--- src/rtl/noc_params_pkg.sv ---
`default_nettype none
// ============================================================================
// Module      : noc_params_pkg
// Description : Shared NoC constants: flit ids, port indices, head field
//               offsets and the XY routing function.
// Revision    : 1.0 - initial release
// ============================================================================
package noc_params_pkg;

    localparam int NUM_PORTS = 5;

    typedef logic [1:0] flit_id_t;

    localparam flit_id_t HEAD     = 2'b10;
    localparam flit_id_t BODY     = 2'b00;
    localparam flit_id_t TAIL     = 2'b01;
    localparam flit_id_t HEADTAIL = 2'b11;

    localparam int LOCAL = 0;
    localparam int NORTH = 1;
    localparam int EAST  = 2;
    localparam int SOUTH = 3;
    localparam int WEST  = 4;

    // Destination column sits at the bottom of the head payload, row right above it.
    localparam int DST_COL_OFS = 0;

    function automatic logic [NUM_PORTS-1:0] xy_route(
        input int dst_row,
        input int dst_col,
        input int row,
        input int col
    );
        logic [NUM_PORTS-1:0] r_oh;
        r_oh = '0;
        if (dst_col > col)      r_oh[EAST]  = 1'b1;
        else if (dst_col < col) r_oh[WEST]  = 1'b1;
        else if (dst_row > row) r_oh[SOUTH] = 1'b1;
        else if (dst_row < row) r_oh[NORTH] = 1'b1;
        else                    r_oh[LOCAL] = 1'b1;
        return r_oh;
    endfunction

endpackage
`default_nettype wire

--- src/rtl/flit_fifo.sv ---
`default_nettype none
// ============================================================================
// Module      : flit_fifo
// Description : Synchronous FIFO with combinational front read, full/empty
//               flags and occupancy count. Refuses pushes while full.
// Revision    : 1.0 - initial release
// ============================================================================
module flit_fifo #(
    parameter int WIDTH = 10,
    parameter int DEPTH = 4
) (
    input  logic                   clk_i,
    input  logic                   rst_ni,
    input  logic                   push_i,
    input  logic                   pop_i,
    input  logic [WIDTH-1:0]       data_i,
    output logic [WIDTH-1:0]       data_o,
    output logic                   full_o,
    output logic                   empty_o,
    output logic [$clog2(DEPTH):0] count_o
);
    localparam int               c_ptr_w    = $clog2(DEPTH);
    localparam logic [c_ptr_w:0] c_full_cnt = (c_ptr_w + 1)'(DEPTH);

    logic [WIDTH-1:0]   r_mem [DEPTH];
    logic [c_ptr_w-1:0] r_wr_ptr;
    logic [c_ptr_w-1:0] r_rd_ptr;
    logic [c_ptr_w:0]   r_count;
    logic               w_push;
    logic               w_pop;

    assign full_o  = (r_count == c_full_cnt);
    assign empty_o = (r_count == '0);
    assign w_push  = push_i & ~full_o;
    assign w_pop   = pop_i & ~empty_o;
    assign data_o  = r_mem[r_rd_ptr];
    assign count_o = r_count;

    // Storage is cleared too so the front word reads zero straight out of reset.
    always_ff @(posedge clk_i or negedge rst_ni) begin
        if (!rst_ni) begin
            for (int i = 0; i < DEPTH; i++) begin
                r_mem[i] <= '0;
            end
            r_wr_ptr <= '0;
            r_rd_ptr <= '0;
            r_count  <= '0;
        end else begin
            if (w_push) begin
                r_mem[r_wr_ptr] <= data_i;
                r_wr_ptr        <= r_wr_ptr + 1'b1;
            end
            if (w_pop) begin
                r_rd_ptr <= r_rd_ptr + 1'b1;
            end
            if (w_push && !w_pop) begin
                r_count <= r_count + 1'b1;
            end else if (w_pop && !w_push) begin
                r_count <= r_count - 1'b1;
            end
        end
    end

endmodule
`default_nettype wire

--- src/rtl/input_unit.sv ---
`default_nettype none
// ============================================================================
// Module      : input_unit
// Description : Router input port: flit buffer, XY route of head flits and a
//               held one-hot request towards the output allocators.
// Revision    : 1.0 - initial release
// ============================================================================
module input_unit
    import noc_params_pkg::*;
#(
    parameter int FLIT_DATA_W  = 8,
    parameter int FLIT_ID_W    = 2,
    parameter int BUFFER_DEPTH = 4,
    parameter int ROW_ADDR_W   = 2,
    parameter int COL_ADDR_W   = 2,
    parameter int ROW_CORD     = 0,
    parameter int COL_CORD     = 0,
    parameter int OUT_N        = 5
) (
    input  logic                           clk_i,
    input  logic                           rst_ni,
    input  logic [FLIT_ID_W+FLIT_DATA_W-1:0] data_i,
    input  logic                           wr_en_i,
    output logic                           rdy_o,
    output logic [OUT_N-1:0]               req_o,
    input  logic [OUT_N-1:0]               grant_i,
    input  logic [OUT_N-1:0]               oc_rdy_i,
    output logic [FLIT_ID_W+FLIT_DATA_W-1:0] data_o,
    output logic                           data_vld_o,
    output logic                           is_tail_o,
    output logic                           err_o
);
    localparam int c_flit_w = FLIT_ID_W + FLIT_DATA_W;
    localparam int c_cnt_w  = $clog2(BUFFER_DEPTH) + 1;
    localparam logic [c_cnt_w-1:0] c_full_cnt = c_cnt_w'(BUFFER_DEPTH);

    localparam logic [0:0] c_st_idle   = 1'b0;
    localparam logic [0:0] c_st_routed = 1'b1;

    logic [0:0]            r_state;
    logic [OUT_N-1:0]      r_route_q;
    logic                  w_full;
    logic                  w_empty;
    logic [c_cnt_w-1:0]    w_count;
    logic                  w_push;
    logic                  w_pop;
    logic [FLIT_ID_W-1:0]  w_front_id;
    logic                  w_front_head;
    logic                  w_front_tail;
    logic [COL_ADDR_W-1:0] w_dst_col;
    logic [ROW_ADDR_W-1:0] w_dst_row;
    logic [OUT_N-1:0]      w_route;
    logic                  w_drop;

    flit_fifo #(
        .WIDTH (c_flit_w),
        .DEPTH (BUFFER_DEPTH)
    ) u_fifo (
        .clk_i   (clk_i),
        .rst_ni  (rst_ni),
        .push_i  (w_push),
        .pop_i   (w_pop),
        .data_i  (data_i),
        .data_o  (data_o),
        .full_o  (w_full),
        .empty_o (w_empty),
        .count_o (w_count)
    );

    assign w_push       = wr_en_i & ~w_full;
    assign rdy_o        = (w_count != c_full_cnt);
    assign w_front_id   = data_o[FLIT_DATA_W +: FLIT_ID_W];
    assign w_front_head = (w_front_id == HEAD) || (w_front_id == HEADTAIL);
    assign w_front_tail = (w_front_id == TAIL) || (w_front_id == HEADTAIL);
    assign w_dst_col    = data_o[DST_COL_OFS +: COL_ADDR_W];
    assign w_dst_row    = data_o[DST_COL_OFS + COL_ADDR_W +: ROW_ADDR_W];
    assign w_route      = xy_route(int'(w_dst_row), int'(w_dst_col), ROW_CORD, COL_CORD);

    // A stray body/tail at the front of an idle port has no route; discard it.
    assign w_drop     = (r_state == c_st_idle) & ~w_empty & ~w_front_head;
    assign err_o      = w_drop;
    assign is_tail_o  = ~w_empty & w_front_tail;
    assign data_vld_o = (r_state == c_st_routed) & ~w_empty;
    assign req_o      = (r_state == c_st_routed) ? r_route_q : '0;

    always_comb begin
        w_pop = w_drop;
        if (r_state == c_st_routed) begin
            w_pop = (|(grant_i & r_route_q & oc_rdy_i)) & ~w_empty;
        end
    end

    always_ff @(posedge clk_i or negedge rst_ni) begin
        if (!rst_ni) begin
            r_state   <= c_st_idle;
            r_route_q <= '0;
        end else begin
            case (r_state)
                c_st_idle: begin
                    if (!w_empty && w_front_head) begin
                        r_route_q <= w_route;
                        r_state   <= c_st_routed;
                    end
                end
                c_st_routed: begin
                    if (w_pop && w_front_tail) begin
                        r_state <= c_st_idle;
                    end
                end
                default: r_state <= c_st_idle;
            endcase
        end
    end

endmodule
`default_nettype wire

--- config.mk ---
export PLATFORM = asap7
export DESIGN_NAME = input_unit
export DESIGN_NICKNAME = d
export VERILOG_FILES = /design/src/rtl/noc_params_pkg.sv /design/src/rtl/flit_fifo.sv /design/src/rtl/input_unit.sv
export SDC_FILE = /design/constraint.sdc
export NUM_CORES = 1
export LEC_CHECK = 0
export ABC_AREA = 1
export ABC_CLOCK_PERIOD_IN_PS = 216
export BUFFER_PORTS_ARGS = -buffer_cell BUFx2_ASAP7_75t_R
export CAP_MARGIN = 20
export CORE_MARGIN = 1
export CORE_UTILIZATION = 55
export CORNER = BC
export DETAILED_ROUTE_END_ITERATION = 10
export PLACE_DENSITY = 0.81
export REMOVE_ABC_BUFFERS = 1
export SETUP_SLACK_MARGIN = 2.0
export SYNTH_ARGS = -nofsm -noshare
export SYNTH_HDL_FRONTEND = slang
export SYNTH_SLANG_ARGS = --single-unit
--- constraint.sdc ---
# times in ps, capacitances in fF
create_clock -name clk_i -period 216 [get_ports clk_i]
set_clock_uncertainty 20 [all_clocks]
set_input_delay 21.6 -clock clk_i [delete_from_list [all_inputs] [get_ports clk_i]]
set_output_delay 21.6 -clock clk_i [all_outputs]
set_load 2 [all_outputs]
-- Word-level counts from Yosys, hierarchy flattened
Cells that the tools add are included.
- add/sub/neg operators: 4
- magnitude comparators: 5
- equal/unequal tests: 5
- muxes and demuxes: 18
- bitwise logic cells: 16
- reductions and logical operators: 14
- operators with widths (cell ; count):
    $bwmux 40 ; 1
    $mux 10 ; 3
    $bmux 10 s2 ; 1
    $demux 10 s2 ; 1
    $and 1x1->1 ; 8
    $mux 1 ; 8
    $ge 3x3->1 const B ; 2
    $mux 3 ; 2
    $not 2->3 ; 2
    $and 5x4->5 ; 1
    $and 5x5->5 ; 1
    $logic_and 1x1->1 ; 5
    $reduce_or 5->1 ; 1
    $add 2x1->2 const B ; 2
    $eq 2x2->1 const B ; 2
    $gt 2x1->1 const B ; 2
    $mux 4 ; 1
    $not 1->1 ; 4
    $add 3x1->3 const B ; 1
    $eq 3x3->1 const B ; 1
    $logic_not 1->1 ; 3
    $logic_not 3->1 ; 1
    $lt 3x1->1 const B ; 1
    $ne 3x3->1 const B ; 1
    other kinds (6) ; 7
- register bits after elaboration: 51
- bits of input ports: 23
- logic and storage cells: 71

-- Depth between registers and ports, before layout
Gate-level depths: netlist (run 1).
- word-level depth: 13
- depth in mapped cells: 10

-- Hierarchy
A second synthesis (run 1) with hierarchy kept.
- cells, all modules: 275
- area total of the unflattened synthesis: 40.182 µm²
- modules (own cells, without submodules) (module ; times used ; cells each ; area each (µm²) ; seq. area each (µm²)):
    flit_fifo ; 1 ; 232 ; 35.269 ; 17.817
    input_unit ; 1 ; 43 ; 4.913 ; 1.516

-- Worst setup path after synthesis (run 1)
OpenSTA, ideal clock, no wires.
- path type: register to register
- start: reg u_fifo.r_count[0] (netlist: u_fifo.count_o[0])
- end: reg u_fifo.r_count[0] (netlist: u_fifo.count_o[0])
- setup time: 14.7 ps
- arrival: 175.4 ps
- setup slack: 5.9 ps
- cell stages (with the launch flop): 8
- period minus slack after synthesis: 210.1 ps
- cells stage by stage: DFFASRHQNx1 NAND2x2 INVx4 NAND2x2 AND2x2 AND3x4 NOR2x2 XOR2x2
- cells in the longest elaborated chain, start to end: 9
- elaborated cells between the ends (all ways): 20
- RTL lines (item ; RTL line ; source):
    start, declared ; flit_fifo.sv:28 ; logic [c_ptr_w:0] r_count;
    start signal, assigned ; flit_fifo.sv:57 ; r_count <= r_count + 1'b1;
    start signal, assigned ; flit_fifo.sv:59 ; r_count <= r_count - 1'b1;
    $logic_not 3->1 ; flit_fifo.sv:33 ; assign empty_o = (r_count == '0);
    $not 1->1 ; flit_fifo.sv:35, input_unit.sv:80, input_unit.sv:89 ;
    $and 1x1->1 (2 in series) ; input_unit.sv:80 ; assign w_drop = (r_state == c_st_idle) & ~w_empty & ~w_front_head;
    $mux 1 ; input_unit.sv:88 ; if (r_state == c_st_routed) begin
    $and 1x1->1 ; flit_fifo.sv:35 ; assign w_pop = pop_i & ~empty_o;
    $logic_not 1->1 ; flit_fifo.sv:56 ; if (w_push && !w_pop) begin
    $logic_and 1x1->1 ; flit_fifo.sv:56 ;
    $mux 3 or $reduce_bool 2->1 (tied branches) ; - ;
Several ways; a longest one is shown, not always the timed one. The select of a mux whose other input is x is not followed.
A chain may end at the register's enable or synchronous reset.

-- Final worst setup path (run 1)
- start: reg u_fifo.r_rd_ptr[0]
- end: out data_o[0]
- cells in the longest elaborated chain, start to end: 4
- RTL lines (item ; RTL line ; source):
    start, declared ; flit_fifo.sv:27 ; logic [c_ptr_w-1:0] r_rd_ptr;
    start signal, assigned ; flit_fifo.sv:54 ; r_rd_ptr <= r_rd_ptr + 1'b1;
    $not 2->3 (implied by the code) ; flit_fifo.sv:36 ; assign data_o = r_mem[r_rd_ptr];
    $bmux 10 s2 ; flit_fifo.sv:36 ;
    $mux 10 (implied by the code) (2 in series) ; flit_fifo.sv:36 ;
    end, declared ; input_unit.sv:28 ; output logic [FLIT_ID_W+FLIT_DATA_W-1:0] data_o,
No other way between the ends. The select of a mux whose other input is x is not followed.

==> results of run 1 <==
[registers in the layout, summed over array words and instances (netlist names)]
name             count
u_fifo.r_rd_ptr      2
u_fifo.r_wr_ptr      2
u_fifo.count_o       3
u_fifo.r_mem        40
r_state              1
r_route_q            3
[repair_timing]
item,CTS,global route
setup buffers,9,3
resized for setup,21,8
gates cloned,5,2
hold endpoints to repair,69,0
endpoints found under the setup margin,29,36
pin swaps,15,9
hold buffers,36,0
[routing by layer]
layer	track usage (%)	wire, microns	up-vias	part of all wire [%]
M6	0	0	0	0
M1	-	-	1149	-
M5	2.09	17	0	2.1
M4	2.94	118	19	14
M2	19.7	266	1618	32
M3	20.3	426	211	51
M7	0	0	-	0
[through the flow]
| step | instance area, sq um | setup slack [ps] | hold slack (ps) |
|---|---|---|---|
| after global routing | 54.3 | -27.0 | 5.14 |
| after detailed placement | 48.0 | 3.16 | 19.8 |
| after global placement | 48.0 | 5.89 | 19.5 |
| final | 54.3 | -21.5 | 4.15 |
| after CTS | 53.4 | -18.8 | 4.39 |
| after floorplan | 42.2 | -47.9 | -15.3 |
[how the worst min path moves through the flow]
stage | to | from | slack, ps | cells past startpoint
global route | u_fifo.count_o[2] | grant_i[0] | 5 | 7
detailed placement | u_fifo.r_mem[2] | rst_ni | 20 | 1
finish | u_fifo.count_o[2] | grant_i[0] | 4 | 7
CTS | u_fifo.count_o[2] | grant_i[0] | 4 | 7
floorplan | r_route_q[0] | rst_ni | -15 | 0
global placement | u_fifo.r_mem[2] | rst_ni | 20 | 1
[cells in the final DEF, fill, tap and decap left out, drive strengths merged, types with 4 or more instances in the layout]
master / count
XOR2: 6
AO21: 54
INV: 21
AND3: 5
OAI21: 8
NOR2: 35
AND2: 4
NAND3: 4
OA21: 22
AOI21: 4
TIEHI: 51
BUF: 108
DFFASRHQN: 51
NAND2: 48
[cell type report]
cell class                 count  area [sq um]  share of cell area [%]
inverter                      20          1.11                    2.04
clock inverter                 1        0.0729                   0.134
tie                           53          2.32                    4.27
sequential                    51          19.3                    35.6
timing repair buffer         101          8.68                    16.0
multi-input combinational    194          20.1                    37.1
clock buffer                   7         0.773                    1.42
tap                           64          1.87                    3.44
[critical path: stages, from the launching register on]
cell and delay [ps]:
DFFASRHQNx1 57, BUFx2 26, AO21x1 17, AO21x1 20, NAND2x2 14, BUFx2 17
[cells by family after synthesis]
| group | after synthesis | share of synthesized area, % |
|---|---|---|
| other | 2 | 0.208 |
| flip-flops | 51 | 46.1 |
| buffers and inverters | 37 | 7.40 |
| XOR/XNOR | 6 | 2.29 |
| AO/OA/AOI/OAI | 91 | 21.6 |
| AND/OR/NAND/NOR | 94 | 22.4 |
[where the power goes]
group	switching [mW]	total (mW)	internal (mW)
clock	0.113	0.199	0.0869
combinational	0.757	1.59	0.833
sequential	0.141	0.752	0.611
total	1.01	2.54	1.53
==> metrics.md, run 1 <==
| Metric | Value |
|---|---|
| Post-synth ARST share | `between 90% and 100%` |
| # rows | `32` |
| Startpoint types | `flip-flop` |
| Placed cells | `roughly 430` |
| Fmax | `between 4000 and 5000 MHz` |
| Largest net degree at the start of global routing | `28` |
| Slew margin rel. | `71.0%` |
| DRT antenna net count | `0` |
| Most numerous cell in the Yosys netlist | `DFFASRHQNx1` |
| I/O Buffers | `35` |
| Core Util, Final | `just over 70%` |
| Failing checks | `setup timing` |
| Final TNS setup | `-218 ps` |
| Main synth FF type | `DFFASRHQNx1` |
| Sequential area share after synthesis | `between 40 and 50%` |
| Crit. End Element | `primary output` |
| CTS clock-pin slew for the worst setup and hold paths | `approximately 34 ps` |
| Synthesis-stage register bit count | `between 50 and 60` |
| TritonCTS clock tree | `done` |
| Total power | `~2.5 mW` |
| Critical path startpoint | `u_fifo.r_rd_ptr[0]` |
| H-tree depth | `2` |
| Max IR drop VDD | `between 10 and 15 mV` |
| Setup-failing EPs final | `14` |
| Vias | `about 3k` |
| Max Cap Violations | `0` |
| Worst-path maximum fanout | `4` |
| Syn Std Cell Area | `about 42 sq um` |
| Tcrit/Tclk final | `110%` |
| Clock buffer depth | `2` |
| Die Area | `between 100 and 150 sq um` |
| Fraction of layout cells with a size suffix above 1 | `a little over two fifths` |
| Setup crit end | `data_o[0]` |
| Synthesized area per cell | `0.149 sq um` |
| Kind of critical path | `reg2out` |
| Slew Limit Fails | `0` |
| Ant. Diodes | `0` |
| Drt pass-1 iters | `2` |
| Crit path time final | `between 200 and 250 ps` |
| Top area cells in the synthesized netlist | `DFFASRHQNx1 46%, NAND2x1 8.3%, AO21x1 6.9%` |
| Arr. time, crit path | `196 ps` |
| Final HPWL DP | `510 microns` |
| Ys Warns | `1` |
| Hold Vio Cnt, Final | `0` |
| Initial Util | `around 56%` |
| Iter 0 DRT Violations | `between 50 and 60` |
| Post-route setup slack | `-21.5 ps` |
| Top Ports | `between 40 and 50` |
| CTS buffer count | `5` |
| Most area-hungry cell type in the Yosys netlist | `DFFASRHQNx1` |
| Clock Latency Late Sink | `~43 ps` |
| Area grow syn2layout | `29.3%` |
| R2R cell count | `10` |
| Number of distinct library cells after synthesis | `29` |
| Commonest cells post-synth | `51 x DFFASRHQNx1, 40 x NAND2x1, 33 x AO21x1, 32 x NOR2x1, 22 x OA21x2` |
| Vias per cell | `between 6 and 7` |
| Hold WC Path Type | `in2reg` |
| Fillers | `375` |
| DRC Markers | `0` |
| Wirelength per Cell | `~1.7 microns` |
| Core outline area | `roughly 75 sq um` |
| Worst slew pin tran | `93.0 ps` |
| FF-to-FF End | `u_fifo.count_o[2]` |
| Yosys top cell area share | `a little under half` |
| FF-to-FF setup slack | `-8 ps` |
| First-pass GRT wire length | `approximately 1.3 mm` |
| Syn Inst Count | `281` |
| Die width | `around 11 microns` |
| Status | `finished with violations` |
| Clock sink total | `about 50` |
| Power per cell area | `between 40000 and 50000 nW/um^2` |
| Non-filler cells, final | `roughly 490` |
| RR Startpoint | `u_fifo.r_rd_ptr[0]` |
| Vias in the first global route | `2897` |
| Root buf cell | `BUFx2` |
| Final nets | `around 450` |
| Gr usage total | `9.25%` |
| CP required | `roughly 170 ps` |
| Height of the die | `~11 microns` |
| P_leak | `~28 nW` |
| GRT overflow | `0` |
| Global placement routability congestion | `between 0.5 and 0.6` |
| RSZ-0062 raised after global routing | `yes` |
| Drt total wl | `around 830 microns` |
Power figures use the tool's default switching activity.
==> inputs of run 2 (changes only) <==
--- a/config.mk
+++ b/config.mk
@@ -5,7 +5,6 @@
 export SDC_FILE = /design/constraint.sdc
 export NUM_CORES = 1
 export LEC_CHECK = 0
-export ABC_AREA = 1
 export ABC_CLOCK_PERIOD_IN_PS = 216
 export BUFFER_PORTS_ARGS = -buffer_cell BUFx2_ASAP7_75t_R
 export CAP_MARGIN = 20
==> run 2 against run 1 <==
  * The flow still finishes with violations (setup timing)
  * Cell count grew 3.1%
  * Critical path depth rose by 1
  * Clock power about the same
  * Flip-flop and latch count unchanged
  * Area after synthesis shrank 1.7%
  * Total power is 4.3% lower
  * Fmax down 1.7%
  * Worst setup slack lost 4.1 ps
  * First-iteration DRC count is 20% higher
==> metrics.md, run 2 <==
| Metric | Value |
|---|---|
| Status | `finished with violations` |
| Failing checks | `setup timing` |
| Area grow syn2layout | `30.3%` |
| Pre-CTS setup slack | `-1.42 ps (-4.58 ps)` |
| Startpoint types | `flip-flop` |
| Max reg flops | `40 (unchanged)` |
| Post-route setup slack | `-25.7 ps (-4.15 ps)` |
| Core Util, Final | `74.8% (+2.5 points)` |
| Fmax | `4140 MHz (-1.7%)` |
| FF-to-FF End | `u_fifo.r_rd_ptr[0]` |
| Yosys top cell area share | `46.9% (+0.81 points)` |
| Top area cells in the synthesized netlist | `DFFASRHQNx1 47%, AO21x1 13%, NOR2x1 9.3%` |
| Wl on M2 | `257 microns (-3.4%)` |
| Post-synth ARST share | `100% (unchanged)` |
| TritonCTS clock tree | `done` |
| Final nets | `466 (+3.8%)` |
| Core outline area | `71.9 sq um (-4.3%)` |
| Syn Inst Count | `299 (+6.4%)` |
| Kind of critical path | `reg2out` |
| Die Area | `114 sq um (-1.4%)` |
| Tcrit/Tclk final | `112% (+1.9 points)` |
| M3 WL | `424 microns (-0.47%)` |
| Commonest non-fill, non-tap cell in the layout | `BUFx2` |
| Main synth FF type | `DFFASRHQNx1` |
| # rows | `31 (-3.1%)` |
| Vias in the first global route | `3004 (+3.7%)` |
| Final hold slack | `1.11 ps (-3.03 ps)` |
| Final HPWL DP | `539 microns (+5.7%)` |
| Critical path startpoint | `u_fifo.r_rd_ptr[0]` |
| Die width | `10.7 microns (-0.72%)` |
| Largest register by flop count | `u_fifo.r_mem` |
| Iter 0 DRT Violations | `66 (+20%)` |
| CP required | `174 ps (about the same)` |
| XOR/XNOR Fraction of Synth Area | `2.01% (-0.28 points)` |
| Hold Vio Cnt, Final | `0 (unchanged)` |
| I/O Buffers | `35 (unchanged)` |
| Number of distinct library cells after synthesis | `34 (+17%)` |
| RR Startpoint | `u_fifo.r_rd_ptr[0]` |
| Total power | `2.43 mW (-4.3%)` |
| Slew Limit Fails | `0 (unchanged)` |
| GRT overflow | `0 (unchanged)` |
| Global placement routability congestion | `0.550 (+1.9%)` |
| Most frequent cells in the layout | `68 x BUFx2, 58 x AO21x1, 51 x DFFASRHQNx1, 51 x TIEHIx1, 43 x NOR2x1` |
| Root buf cell | `BUFx2` |
| Crit. End Element | `primary output` |
| Arr. time, crit path | `200 ps (+4 ps)` |
| Clock sink total | `51 (unchanged)` |
| Wirelength per Cell | `1.58 microns (-6.5%)` |
| Syn Std Cell Area | `41.2 sq um (-1.7%)` |
| Slew margin rel. | `67.6% (-3.3 points)` |
| M4 routed WL | `101 microns (-14%)` |
| Drt pass-1 iters | `3 (+1)` |
| DRT antenna net count | `0 (unchanged)` |
| Largest net degree at the start of global routing | `31 (+11%)` |
| Commonest cells post-synth | `60 x AO21x1, 51 x DFFASRHQNx1, 44 x NOR2x1, 38 x INVx1, 17 x NAND2x1` |
| FF-to-FF setup slack | `-9 ps (about the same)` |
| DRC Markers | `0 (unchanged)` |
| Main combinational cell family by area after synthesis | `simple AND/OR/NAND/NOR gates` |
| Drt total wl | `798 microns (-3.6%)` |
| Complex-gate fraction of the synthesized area | `19.9% (-1.8 points)` |
| Hold WC Path Type | `in2async` |
| P_leak | `26.5 nW (-5.4%)` |
| Synthesized area per cell | `0.138 sq um (-7.7%)` |
| Post-synthesis adder-cell area fraction | `0% (unchanged)` |
| Crit path time final | `242 ps (+4.15 ps)` |
| RSZ-0062 raised after global routing | `yes` |
| Setup crit end | `err_o` |
| First-pass GRT wire length | `1.31 mm (-1.6%)` |
| Sequential area share after synthesis | `46.9% (+0.81 points)` |
| Ant. Diodes | `0 (unchanged)` |
| Setup-failing EPs final | `16 (+2)` |
| Ys Warns | `1 (unchanged)` |
| Most numerous cell in the Yosys netlist | `AO21x1` |
| Power per cell area | `45200 nW/um^2 (-3.4%)` |
| Vias per cell | `6.07 (-0.54%)` |
| Top Ports | `42 (unchanged)` |
| Worst-path maximum fanout | `9 (+5)` |
| Simple-gate area share of the yosys netlist | `22.2% (-0.24 points)` |
| Fraction of layout cells with a size suffix above 1 | `35.4% (-8.2 points)` |
| Height of the die | `10.7 microns (-0.72%)` |
| H-tree depth | `2 (unchanged)` |
| Gr usage total | `8.92% (-0.33 points)` |
| Initial Util | `57.4% (+1.5 points)` |
| Vias | `3072 (+2.5%)` |
| Clock Latency Late Sink | `42 ps (about the same)` |
| Max IR drop VDD | `9.39 mV (-17%)` |
| R2R cell count | `7 (-3)` |
| Clock buffer depth | `2 (unchanged)` |
| CTS clock-pin slew for the worst setup and hold paths | `34 ps (about the same)` |
| Most area-hungry cell type in the Yosys netlist | `DFFASRHQNx1` |
| CTS buffer count | `5 (unchanged)` |
| Synthesis-stage register bit count | `51 (unchanged)` |
| Worst slew pin tran | `104 ps (+10.7 ps)` |
| Max Cap Violations | `0 (unchanged)` |
==> run 2: repair_timing <==
| action | 4_1_cts | 5_1_grt |
|---|---|---|
| hold buffers | 37 | 1 |
| setup endpoints to repair | 17 | 20 |
| setup buffers | 3 | 4 |
| pin swaps | 1 | 3 |
| gates cloned | 0 | 2 |
| hold endpoints to repair | 72 | 1 |
| resized for setup | 21 | 10 |
==> run 2: how the worst min path moves through the flow <==
stage	start	end	slack, ps	cells after the start
2_1_floorplan	rst_ni	r_route_q[0]	-15	0
3_3_place_gp	data_i[1]	u_fifo.r_mem[21]	19	2
3_5_place_dp	data_i[1]	u_fifo.r_mem[21]	19	2
4_1_cts	wr_en_i	u_fifo.count_o[1]	0.4	4
5_1_grt	rst_ni	u_fifo.r_mem[26]	3	5
6_report	rst_ni	u_fifo.r_mem[6]	1	5
==> run 2: worst max-delay path, cell delays in order, from the launching register on <==
cell and delay [ps]:
DFFASRHQNx1 48, BUFx6f 19, NAND2x1 7, OA211x2 27, OR4x2 34, INVx1 7, BUFx3 13
==> run 2: cell families (layout without fill, tap and decap cells) <==
logic type | count (synthesis) | after routing
AND/OR/NAND/NOR | 97 | 97
AO/OA/AOI/OAI | 84 | 84
buffers and inverters | 60 | 154
flip-flops | 51 | 51
XOR/XNOR | 5 | 5
other | 2 | 53
==> run 2: final cells by class <==
type	count	area [sq um]
flip-flops and latches	51	19.3
multi-input cells	186	18.6
fillers	362	18.1
repair buffers	108	9.21
tie cells	53	2.32
well taps	62	1.81
inverters	38	1.68
clock buffers	7	0.773
clock inverters	1	0.0729
==> run 2: power by group <==
group	switching, mW	leakage (nW)	internal, mW
logic	0.680	19.9	0.800
clock network	0.114	0.647	0.0869
registers	0.140	5.89	0.611
total	0.934	26.5	1.50
==> run 2: metrics by stage <==
| step | instance area [sq um] | instances | TNS [ps] |
|---|---|---|---|
| 4_1_cts | 52.7 | 499 | -254 |
| 5_1_grt | 53.8 | 506 | -378 |
| 6_report | 53.8 | 506 | -293 |
| 3_5_place_dp | 48.3 | 451 | -1.42 |
| 3_3_place_gp | 48.3 | 451 | -1.09 |
| 2_1_floorplan | 41.5 | 328 | -1600 |
==> run 2: routing by layer <==
layer,up-vias,track usage [%],part of all wire [%]
M1,1213,-,-
M2,1629,19.1,32
M3,209,19.9,53
M4,21,2.31,13
M5,0,1.95,2.0
M6,0,0,0
M7,-,0,0
